### src/rtl/byte_striping_if.sv
// Bus bundle for the two-lane striper: word stream in, two lane words plus status out.
interface byte_striping_if #(
  parameter int DATA_W = 32,
  parameter int CNT_W  = 8
);
  logic              valid_in;
  logic [DATA_W-1:0] data_in;
  logic [DATA_W-1:0] lane_0;
  logic              valid_0;
  logic [DATA_W-1:0] lane_1;
  logic              valid_1;
  logic              odd_pending;
  logic [CNT_W-1:0]  pair_cnt;

  modport master (
    output valid_in, data_in,
    input  lane_0, valid_0, lane_1, valid_1, odd_pending, pair_cnt
  );

  modport slave (
    input  valid_in, data_in,
    output lane_0, valid_0, lane_1, valid_1, odd_pending, pair_cnt
  );
endinterface

### src/rtl/byte_striping.sv
// Transmit-side lane striper: alternates valid words onto lane_0/lane_1 and
// holds each lane word for two cycles before clearing it.
module byte_striping #(
  parameter int DATA_W = 32,
  parameter int CNT_W  = 8
) (
  input  logic            clk_2f,
  input  logic            reset_L,
  byte_striping_if.slave  bus
);

  typedef enum logic {
    LANE0 = 1'b0,
    LANE1 = 1'b1
  } state_t;

  state_t              r_ptr;
  state_t              w_ptrNext;
  logic                w_write0;
  logic                w_write1;

  logic [DATA_W-1:0]   r_lane0;
  logic [DATA_W-1:0]   r_lane1;
  logic                r_valid0;
  logic                r_valid1;
  logic                r_age0;
  logic                r_age1;
  logic [CNT_W-1:0]    r_pairCnt;

  always_ff @(posedge clk_2f or negedge reset_L) begin
    if (!reset_L) begin
      r_ptr <= LANE0;
    end else begin
      r_ptr <= w_ptrNext;
    end
  end

  always_comb begin
    w_ptrNext = r_ptr;
    w_write0  = 1'b0;
    w_write1  = 1'b0;
    case (r_ptr)
      LANE0: begin
        if (bus.valid_in) begin
          w_write0  = 1'b1;
          w_ptrNext = LANE1;
        end
      end
      LANE1: begin
        if (bus.valid_in) begin
          w_write1  = 1'b1;
          w_ptrNext = LANE0;
        end
      end
      default: w_ptrNext = LANE0;
    endcase
  end

  // A write restarts the two-cycle window; the second idle cycle clears the lane.
  always_ff @(posedge clk_2f or negedge reset_L) begin
    if (!reset_L) begin
      r_lane0  <= '0;
      r_valid0 <= 1'b0;
      r_age0   <= 1'b0;
    end else if (w_write0) begin
      r_lane0  <= bus.data_in;
      r_valid0 <= 1'b1;
      r_age0   <= 1'b0;
    end else if (!r_age0) begin
      r_age0   <= 1'b1;
    end else begin
      r_lane0  <= '0;
      r_valid0 <= 1'b0;
    end
  end

  always_ff @(posedge clk_2f or negedge reset_L) begin
    if (!reset_L) begin
      r_lane1  <= '0;
      r_valid1 <= 1'b0;
      r_age1   <= 1'b0;
    end else if (w_write1) begin
      r_lane1  <= bus.data_in;
      r_valid1 <= 1'b1;
      r_age1   <= 1'b0;
    end else if (!r_age1) begin
      r_age1   <= 1'b1;
    end else begin
      r_lane1  <= '0;
      r_valid1 <= 1'b0;
    end
  end

  // A pair completes when its lane_1 word is written.
  always_ff @(posedge clk_2f or negedge reset_L) begin
    if (!reset_L) begin
      r_pairCnt <= '0;
    end else if (w_write1) begin
      r_pairCnt <= r_pairCnt + 1'b1;
    end
  end

  assign bus.lane_0      = r_lane0;
  assign bus.valid_0     = r_valid0;
  assign bus.lane_1      = r_lane1;
  assign bus.valid_1     = r_valid1;
  assign bus.odd_pending = (r_ptr == LANE1);
  assign bus.pair_cnt    = r_pairCnt;

endmodule

### src/flat_wrapper.sv
// flat-port wrapper written by rule: the top's interface ports become plain ports
module byte_striping_flat 
#(
  parameter int DATA_W = 32,
  parameter int CNT_W  = 8
)
  (clk_2f, reset_L, bus_valid_in, bus_data_in, bus_lane_0, bus_valid_0, bus_lane_1, bus_valid_1, bus_odd_pending, bus_pair_cnt);
  byte_striping_if #(.DATA_W(DATA_W), .CNT_W(CNT_W)) bus_i ();
  input  logic clk_2f;
  input  logic reset_L;
  input wire logic [$bits(bus_i.valid_in)-1:0] bus_valid_in;
  input wire logic [$bits(bus_i.data_in)-1:0] bus_data_in;
  output wire logic [$bits(bus_i.lane_0)-1:0] bus_lane_0;
  output wire logic [$bits(bus_i.valid_0)-1:0] bus_valid_0;
  output wire logic [$bits(bus_i.lane_1)-1:0] bus_lane_1;
  output wire logic [$bits(bus_i.valid_1)-1:0] bus_valid_1;
  output wire logic [$bits(bus_i.odd_pending)-1:0] bus_odd_pending;
  output wire logic [$bits(bus_i.pair_cnt)-1:0] bus_pair_cnt;
  assign bus_i.valid_in = bus_valid_in;
  assign bus_i.data_in = bus_data_in;
  assign bus_lane_0 = bus_i.lane_0;
  assign bus_valid_0 = bus_i.valid_0;
  assign bus_lane_1 = bus_i.lane_1;
  assign bus_valid_1 = bus_i.valid_1;
  assign bus_odd_pending = bus_i.odd_pending;
  assign bus_pair_cnt = bus_i.pair_cnt;
  byte_striping #(.DATA_W(DATA_W), .CNT_W(CNT_W)) u_core (.clk_2f(clk_2f), .reset_L(reset_L), .bus(bus_i));
endmodule
### config.mk
export PLATFORM = ihp-sg13g2
export DESIGN_NAME = byte_striping_flat
export DESIGN_NICKNAME = d
export VERILOG_FILES = /design/src/rtl/byte_striping_if.sv /design/src/rtl/byte_striping.sv /design/src/flat_wrapper.sv
export SDC_FILE = /design/constraint.sdc
export NUM_CORES = 1
export LEC_CHECK = 0
export BUFFER_PORTS_ARGS = -buffer_cell sg13g2_buf_1
export CAP_MARGIN = 20
export CORE_ASPECT_RATIO = 0.7
export CORE_MARGIN = 24
export CORE_UTILIZATION = 50
export CTS_CLUSTER_SIZE = 8
export DETAILED_ROUTE_END_ITERATION = 6
export PLACE_DENSITY = 0.8
export SYNTH_ARGS = -nofsm -noshare
export SYNTH_HDL_FRONTEND = slang
export SYNTH_SLANG_ARGS = --single-unit
export TNS_END_PERCENT = 1
### constraint.sdc
create_clock -name clk_2f -period 1 [get_ports clk_2f]
set_input_delay 0.15 -clock clk_2f [delete_from_list [all_inputs] [get_ports clk_2f]]
set_output_delay 0.15 -clock clk_2f [all_outputs]
set_load 0.05 [all_outputs]
# Yosys cells after proc, flatten, opt, wreduce, memory -nomap -nowiden
# Cells that the tools add are included.
word_totals:
  ff_bits: 77
  in_bits: 35
  out_inout_bits: 75
  wordCells: 27
classes:
  addsub: 1
  muxes: 15
  bitwise: 1
  n_reduce_logical: 2
ops:
  columns: ["cell", "count"]
  rows:
  - ["32-bit two-way mux", 4]
  - ["1-bit two-way mux", 10]
  - ["8-bit by 1-bit adder with 8-bit output (second input constant)", 1]
  - ["2-bit nonzero test", 2]
  - ["1-bit one-hot mux with 2 select lines", 1]
  - ["1-bit NOT", 1]

# Depth between registers and ports, before layout
# Gate-level depths: netlist of run 1.
depth:
  ltp_word: 3
  ltp_mapped: 5
  depth_no_buf: 3

# Least setup slack after synthesis of run 1
# No wires, ideal clock.
synth_path:
  path_type: "register -> register"
  startpoint: "reg u_core.r_ptr, in the netlist u_core.bus.odd_pending"
  endpoint: "reg u_core.r_pairCnt[3], in the netlist u_core.bus.pair_cnt[3]"
  arrival_ns: 0.901
  required_ns: 0.870
  slack_ns: -0.031
  path_stages_with_launch: 6
  period_less_slack_ns: 1.031
  path_cell_list: "dfrbpq_1 > and2_1 > buf_2 > buf_2 > nand4_1 > xnor2_1"
synth_via:
  elab_chain_cells: 1
synth_lines:
  columns: ["item", "line_no", "source"]
  rows:
  - ["start, declared", "byte_striping.sv:17", "state_t r_ptr;"]
  - ["start signal, assigned", "byte_striping.sv:34", "r_ptr <= w_ptrNext;"]
  - ["1-bit two-way mux", "byte_striping.sv:42", "case (r_ptr)"]
  - ["end signal, assigned", "byte_striping.sv:99", "r_pairCnt <= r_pairCnt + 1'b1;"]
  - ["end, declared", "byte_striping.sv:28", "logic [CNT_W-1:0] r_pairCnt;"]
# No other way between the ends.
# A chain may end at the register's enable or synchronous reset.

# Worst setup path in the final report of run 1
layout_path:
  startpoint: "in bus_valid_in"
  endpoint: "reg u_core.r_pairCnt[4], in the netlist u_core.bus.pair_cnt[4]"
layout_via:
  elab_chain_cells: 2
layout_lines:
  columns: ["item", "line_no", "source"]
  rows:
  - ["start, declared", "flat_wrapper.sv:11", "input wire logic [$bits(bus_i.valid_in)-1:0] bus_valid_in;"]
  - ["1-bit two-way mux", "byte_striping.sv:50", "if (bus.valid_in) begin"]
  - ["1-bit two-way mux", "byte_striping.sv:42", null]
# No other way between the ends.

==> results of run 1 <==
[how the worst min path moves through the flow]
stage,from,endpoint,slack [ns],cells after the start
6_report,reset_L,u_core.bus.lane_0[3],0.24,2
5_1_grt,reset_L,u_core.bus.lane_0[9],0.22,2
4_1_cts,reset_L,u_core.bus.lane_0[9],0.21,2
3_5_place_dp,u_core.bus.pair_cnt[7],u_core.bus.pair_cnt[7],0.27,1
3_3_place_gp,u_core.bus.pair_cnt[7],u_core.bus.pair_cnt[7],0.27,1
2_1_floorplan,bus_valid_in,u_core.bus.odd_pending,0.23,1
[per-stage QoR]
stage / utilization (%) / std cells / setup TNS (ns) / total power, mW / area, sq um
floorplan: - / 318 / -0.03720 / 7.616 / 5851
global placement: 61.58 / 455 / 0 / 8.500 / 6913
detailed placement: 61.65 / 456 / -0.02922 / 8.570 / 6920
CTS: 70.87 / 521 / 0 / 10.85 / 7956
global route: 71.05 / 521 / -0.02864 / 11.27 / 7976
finish: 71.05 / 521 / 0 / 10.80 / 7976
[Yosys cell counts]
| master | n | area share, % |
|---|---|---|
| buf_2 | 11 | 1.7 |
| nand4_1 | 2 | 0.37 |
| nand2b_1 | 64 | 9.9 |
| and2_1 | 1 | 0.16 |
| xnor2_1 | 5 | 1.2 |
| buf_1 | 10 | 1.2 |
| xor2_1 | 4 | 0.99 |
| nor2_1 | 2 | 0.25 |
| dfrbpq_1 | 77 | 64 |
| nand3_1 | 1 | 0.16 |
| nand2_1 | 67 | 8.3 |
| nor2b_1 | 1 | 0.16 |
| nor3_1 | 2 | 0.31 |
| inv_1 | 5 | 0.47 |
| o21ai_1 | 66 | 10 |
[cells by family after synthesis]
family / count (synthesis) / share of synthesized area, %
flip-flops: 77 / 64.49
XOR/XNOR: 9 / 2.233
AO/OA/AOI/OAI: 66 / 10.24
AND/OR/NAND/NOR: 140 / 19.63
buffers and inverters: 26 / 3.412
[state kept, by name (all words and copies together) (netlist names)]
signal,cells
u_core.bus.lane_0,32
u_core.bus.lane_1,32
u_core.bus.odd_pending,1
u_core.bus.pair_cnt,8
u_core.bus.valid_0,1
u_core.bus.valid_1,1
u_core.r_age0,1
u_core.r_age1,1
[routing by layer]
| layer | GRT usage, % | part of all wire [%] |
|---|---|---|
| Metal4 | 0 | 1.6 |
| Metal3 | 12.99 | 48 |
| Metal5 | 0 | 0 |
| Metal2 | 17.54 | 51 |
[report_power, final]
group / switching [mW] / internal [mW]
clock network: 0.829 / 1.35
logic: 2.12 / 0.974
registers: 0.325 / 5.20
[final cells by class]
| class | count | area, sq um |
|---|---|---|
| fillers | 508 | 3250 |
| clock inverters | 3 | 16.33 |
| inverters | 5 | 27.22 |
| multi-input cells | 215 | 1880 |
| clock buffers | 29 | 479.0 |
| repair buffers | 192 | 1800 |
| flip-flops and latches | 77 | 3774 |
[repair_timing]
action / in CTS / in global routing
endpoints found under the hold margin: 59 / 0
hold buffers: 33 / 0
setup endpoints to repair: 1 / 24
resized for setup: 1 / 9
cloned: 0 / 0
pin swaps: 0 / 1
[layout by cell type (no fill, tap or decap), drive strengths merged]
cell type,synthesis,layout
xor2,4,4
xnor2,5,5
inv,5,8
nand3,1,1
nand2b,64,64
nand2,67,67
dfrbpq,77,77
nor2b,1,1
nor2,2,2
nor3,2,2
and2,1,1
nand4,2,2
dlygate4sd3,0,33
buf,21,188
o21ai,66,66
==> impl_metrics.toml, run 1 <==
[detailed_routing]
detail_route.wl_per_cell_um = 25.81
vias_per_cell = 5.248
first_iter_violations = 173
first_pass_iters = 4
wirelength_um = 13450
via_count = 2734
drc = 0
ant_nets = 0
drt-metal2-wl_um = 6826
wl_metal3_um = 6400
wl_metal4_um = 220

[worst_setup_path]
path_max_fanout = 4
path_delay_family = "buffers and inverters"
reg2reg_setup_slack_ns = 0.08
slowest_stage = "dlygate4sd3_1"
crit_buf_inv = 3
crit_end = "u_core.bus.pair_cnt[4]"
cp_cell_sequence = "dlygate4sd3_1 -> buf_1 -> nand4_1 -> buf_1 -> nor2_1 -> xor2_1"
crit_path_start = "bus_valid_in"
crit_required_ns = 1.21
rr_startpoint = "u_core.bus.pair_cnt[1]"
startpoint_type = "input pin"
critPathMaxStageDelay_ns = 0.35
r2r_cells = 4
reg2reg_to = "u_core.bus.pair_cnt[4]"
critical_path_class = "in2reg"
endpoint_kind = "flip-flop"
crit_top_cell = "buf_1"
cp.depth = 6
arrival_ns = 1.18

[pwr]
power.leakage_nw = 262.3
ir_worst_vdd_mv = 14.91
powerDensity_mw_per_mm2 = 1354

[synthesis]
synth_fp_nets = 353
yosysWarnings = 1
ys_seq_elements = 77
yosysSeqAreaShare_pct = 64.49
synthesis.area_sq_mm = 0.005850
netlist_instances = 318
synth.avg_cell_area_sq_um = 18.40
post_synth_num_cell_types = 15

[sta]
fanout_violations = 1
fin_ws_ns = 0.03383
drv_slew = 0
setup_viol = 0
relSlewSlack_pct = 89.85
fmax_mhz = 1035
skew_ns = 0.004049
rsz0062_at_grt = "yes"
tightest_slew_ns = 0.2544
whs_ns = 0.2361
period_share_pct = 96.62
period_needed_ns = 0.9662
hold_violations = 0

[cts]
cts_root_buffer = "buf_4"
cts_tree = "done"
cts_sinks = 77
cts_buffers = 17
clock_latency_ns = 0.33
clk_pin_slew_ns = 0.03
h-tree-depth = 4
postCtsSetupBuffers = 0
cts_buffer_depth = 2

[die]
die_w_um = 177.3
initial_core_util_pct = 52.11
die_area_sq_mm = 0.02455
row_count = 23
core_area_sq_mm = 0.01123
die_h_um = 138.5
ios = 110
n_tap_cell = 0

[run_status]
violations = "fanout limit"
status = "finished, violations left"

[placement]
hpwlAfterDp_um = 10510
portBuffers = 109
place_ws_ns = -0.004710
gp_congestion = 0.5769

[layout]
drive_gt1_share_pct = 8.253
syn_to_final_growth_pct = 36.35
final_net_count = 543
antennaDiodeCount = 0

[flow_run]
cap_viol_max_count = 0

[global_route]
grt_pass1_vias = 2891
grt_util_all_layers_pct = 7.527
antenna_found_initial = 0
grt_overflow_total = 0
grt_first_pass_wirelength_um = 20330
grt_max_degree = 17

[worst_hold_path]
hold_class = "in2async"
No activity file was read; power rests on OpenSTA's default activity.
==> run 2, diff against run 1 <==
Settings changed: CTS_BUF_LIST set to sg13g2_buf_16.
==> impl_metrics.toml, run 2 (synthesized netlist as in run 1, its figures left out) <==
[run_status]
status = "finished, violations left"
violations = "fanout limit"

[cts]
cts_buffer_depth = 2
clock_latency_ns = 0.22
cts_tree = "done"
cts_buffers = 17
cts_sinks = 77
h-tree-depth = 4
cts_resized = 0
holdBufCountCts = 0
cts_root_buffer = "buf_16"
postCtsSetupBuffers = 0
clk_pin_slew_ns = 0.02

[global_route]
grt_overflow_total = 0
grt_first_pass_wirelength_um = 19470
grt_max_degree = 17
grt_pass1_vias = 2737
antenna_found_initial = 0
grt_util_all_layers_pct = 7.351

[die]
die_h_um = 138.5
initial_core_util_pct = 52.11
core_area_sq_mm = 0.01123
die_area_sq_mm = 0.02455
die_w_um = 177.3
ios = 110
row_count = 23
n_tap_cell = 0

[sta]
rsz0062_at_grt = "no"
skew_ns = 0.01159
relSlewSlack_pct = 89.87
tightest_slew_ns = 0.2541
hold_violations = 0
setup_viol = 0
drv_slew = 0
fmax_mhz = 1106
fanout_violations = 1
period_needed_ns = 0.9045
period_share_pct = 90.45
fin_ws_ns = 0.09552

[worst_setup_path]
critical_path_class = "reg2reg"
path_max_fanout = 8
startpoint_type = "flip-flop"
arrival_ns = 0.99
endpoint_kind = "flip-flop"
reg2reg_setup_slack_ns = 0.1
crit_required_ns = 1.08

[layout]
final_area_sq_mm = 0.007787
final_net_count = 511
drive_gt1_share_pct = 7.157
final_common_cell = "buf_1"
instances_no_fill = 489
syn_to_final_growth_pct = 33.13
antennaDiodeCount = 0
layout_common_cells = "143 x buf_1, 76 x dfrbpq_1, 67 x nand2_1, 66 x o21ai_1, 64 x nand2b_1"

[placement]
hpwlAfterDp_um = 10510
place_ws_ns = -0.004710
portBuffers = 109
dp_cells = 456
gp_congestion = 0.5769
post_dp_cell_area_sq_mm = 0.006920

[flow_run]
cap_viol_max_count = 0

[detailed_routing]
first_iter_violations = 146
ant_nets = 0
via_count = 2616
first_pass_iters = 4
wirelength_um = 13030
vias_per_cell = 5.350
drc = 0
detail_route.wl_per_cell_um = 26.64

[pwr]
power_mw = 12.06
ir_worst_vdd_mv = 12.67
powerDensity_mw_per_mm2 = 1549
power.leakage_nw = 272.8

[worst_hold_path]
hold_class = "in2reg"
## run 2: worst paths after layout
check                                             from                endpoint  cells past startpoint
worst max-delay path            u_core.bus.odd_pending   u_core.bus.lane_1[27]                      5
worst min-delay path                    bus_data_in[1]    u_core.bus.lane_0[1]                      3
worst max register to register  u_core.bus.odd_pending   u_core.bus.lane_1[27]                      5
worst min register to register  u_core.bus.pair_cnt[4]  u_core.bus.pair_cnt[4]                      1
max in group asynchronous                      reset_L   u_core.bus.lane_0[21]                      4
min in group asynchronous                      reset_L    u_core.bus.lane_0[9]                      2
## run 2: metrics by stage
| step | utilization [%] | setup TNS (ns) | hold slack, ns |
|---|---|---|---|
| floorplan | - | -0.03720 | 0.2286 |
| global placement | 61.58 | 0 | 0.2670 |
| detailed placement | 61.65 | -0.02922 | 0.2725 |
| CTS | 69.24 | 0 | 0.08467 |
| global route | 69.37 | 0 | 0.07560 |
| finish | 69.37 | 0 | 0.1010 |
## run 2: routing by layer
metal / up-vias / GRT usage [%] / wire [um]
Metal1: 1422 / - / -
Metal2: 1156 / 16.58 / 6442
Metal3: 38 / 13.12 / 6357
Metal4: 0 / 0 / 228
Metal5: - / 0 / 0
## run 2: report_power, final
part	internal, mW	total [mW]	switching (mW)
clock	2.49	3.54	1.05
combinational	0.874	2.98	2.11
sequential	5.22	5.54	0.324
total	8.58	12.1	3.48
## run 2: layout make-up
class                      count  area (sq um)
sequential                    77          3774
clock buffer                  17         771.1
multi-input combinational    215          1878
inverter                       5         27.22
timing repair buffer         160          1256
clock inverter                15         81.65
fill                         519          3438
## run 2: worst max-delay path: stages, from the launching register on
cell and delay [ns]:
dfrbpq_2 0.21, and2_1 0.16, buf_2 0.16, buf_2 0.14
nand2_1 0.07, o21ai_1 0.04
==> run 3, diff against run 2 <==
Settings changed: RECOVER_POWER set to 100.
==> impl_metrics.toml, run 3 (synthesized netlist as in run 1, its figures left out) <==
[run_status]
status = "finished, violations left"
violations = "fanout limit"

[worst_setup_path]
cp_cell_sequence = "buf_1 -> dlygate4sd2_1 -> buf_1 -> buf_1"
reg2reg_setup_slack_ns = 0.10
arrival_ns = 0.93
slowest_stage = "buf_1"
r2r_cells = 5
reg2reg_to = "u_core.bus.lane_1[20]"
rr_startpoint = "u_core.bus.odd_pending"
path_max_fanout = 8
crit_buf_inv = 4
crit_top_cell = "buf_1"
path_delay_family = "buffers and inverters"
endpoint_kind = "asynchronous set/reset pin"
crit_required_ns = 1.02
critical_path_class = "in2async"
startpoint_type = "input pin"
critPathMaxStageDelay_ns = 0.26

[worst_hold_path]
hold_class = "in2reg"
min_to = "u_core.bus.lane_0[3]"
holdPathStages = 3
hp-start = "bus_data_in[3]"

[sta]
fanout_violations = 1
drv_slew = 0
period_needed_ns = 0.9051
tightest_slew_ns = 0.2543
hold_violations = 0
skew_ns = 0.01460
period_share_pct = 90.51
relSlewSlack_pct = 89.86
setup_viol = 0
fmax_mhz = 1105
rsz0062_at_grt = "no"
whs_ns = 0.09995

[cts]
cts_sinks = 77
postCtsSetupBuffers = 0
h-tree-depth = 4
cts_root_buffer = "buf_16"
cts_resized = 0
holdBufCountCts = 0
cts_tree = "done"
cts_buffer_depth = 2
clock_latency_ns = 0.22
clk_pin_slew_ns = 0.02
cts_buffers = 17

[layout]
instances_no_fill = 489
final_net_count = 511
drive_gt1_share_pct = 5.317
layout_common_cells = "151 x buf_1, 76 x dfrbpq_1, 67 x nand2_1, 66 x o21ai_1, 64 x nand2b_1"
final_common_cell = "buf_1"
fill_cells = 528
final_area_sq_mm = 0.007729
utilization_pct = 68.85
antennaDiodeCount = 0
syn_to_final_growth_pct = 32.13

[global_route]
grt_util_all_layers_pct = 7.351
grt_first_pass_wirelength_um = 19470
grt_max_degree = 17
grt_overflow_total = 0
grt_pass1_vias = 2737
antenna_found_initial = 0

[detailed_routing]
drc = 0
first_pass_iters = 4
vias_per_cell = 5.389
detail_route.wl_per_cell_um = 26.69
ant_nets = 0
first_iter_violations = 124
via_count = 2635
wirelength_um = 13050

[die]
row_count = 23
die_area_sq_mm = 0.02455
initial_core_util_pct = 52.11
die_w_um = 177.3
die_h_um = 138.5
ios = 110
n_tap_cell = 0
core_area_sq_mm = 0.01123

[pwr]
ir_worst_vdd_mv = 12.68
powerDensity_mw_per_mm2 = 1553
power_mw = 12.01
power.leakage_nw = 273.3

[placement]
post_dp_cell_area_sq_mm = 0.006920
dp_cells = 456
gp_congestion = 0.5769
portBuffers = 109
hpwlAfterDp_um = 10510

[flow_run]
cap_viol_max_count = 0
## run 3: worst reg2reg max path, stage delays in order (launching register included)
cell      delay, ns
dfrbpq_2       0.20
and2_1         0.16
buf_2          0.15
buf_2          0.14
nand2_1        0.07
o21ai_1        0.04
## run 3: final cells by class
type                            count  area, sq um  area share (%)
Sequential cell                    77         3774           48.83
Clock buffer                       17        771.1           9.977
Timing Repair Buffer              160         1198           15.49
Multi-Input combinational cell    215         1878           24.30
Inverter                            5        27.22          0.3521
Clock inverter                     15        81.65           1.056
## run 3: routing by layer
metal | track usage [%] | wire length (um) | vias up
Metal1 | - | - | 1422
Metal2 | 16.58 | 6357 | 1171
Metal3 | 13.12 | 6430 | 42
Metal4 | 0 | 265 | 0
Metal5 | 0 | 0 | -
## run 3: how the worst max path moves through the flow
stage          slack, ns                      to  cells past startpoint                    from
6_report            0.09   u_core.bus.lane_0[21]                      4                 reset_L
5_1_grt             0.01   u_core.bus.lane_1[20]                      5  u_core.bus.odd_pending
4_1_cts             0.06  u_core.bus.pair_cnt[6]                      3  u_core.bus.pair_cnt[1]
3_5_place_dp      -0.005   u_core.bus.lane_0[17]                      4                 reset_L
3_3_place_gp        0.07   u_core.bus.lane_0[24]                      6            bus_valid_in
2_1_floorplan      -0.02  u_core.bus.pair_cnt[7]                      3  u_core.bus.pair_cnt[0]
## run 3: power breakdown
group | internal, mW | total (mW) | switching (mW)
sequential | 5.22 | 5.53 | 0.319
clock | 2.49 | 3.54 | 1.05
combinational | 0.833 | 2.93 | 2.10
## run 3: stage by stage
stage / TNS, ns / setup slack, ns
6_report: 0 / 0.09488
5_1_grt: 0 / 0.01204
4_1_cts: 0 / 0.06311
3_5_place_dp: -0.02922 / -0.004710
3_3_place_gp: 0 / 0.07213
2_1_floorplan: -0.03720 / -0.01871
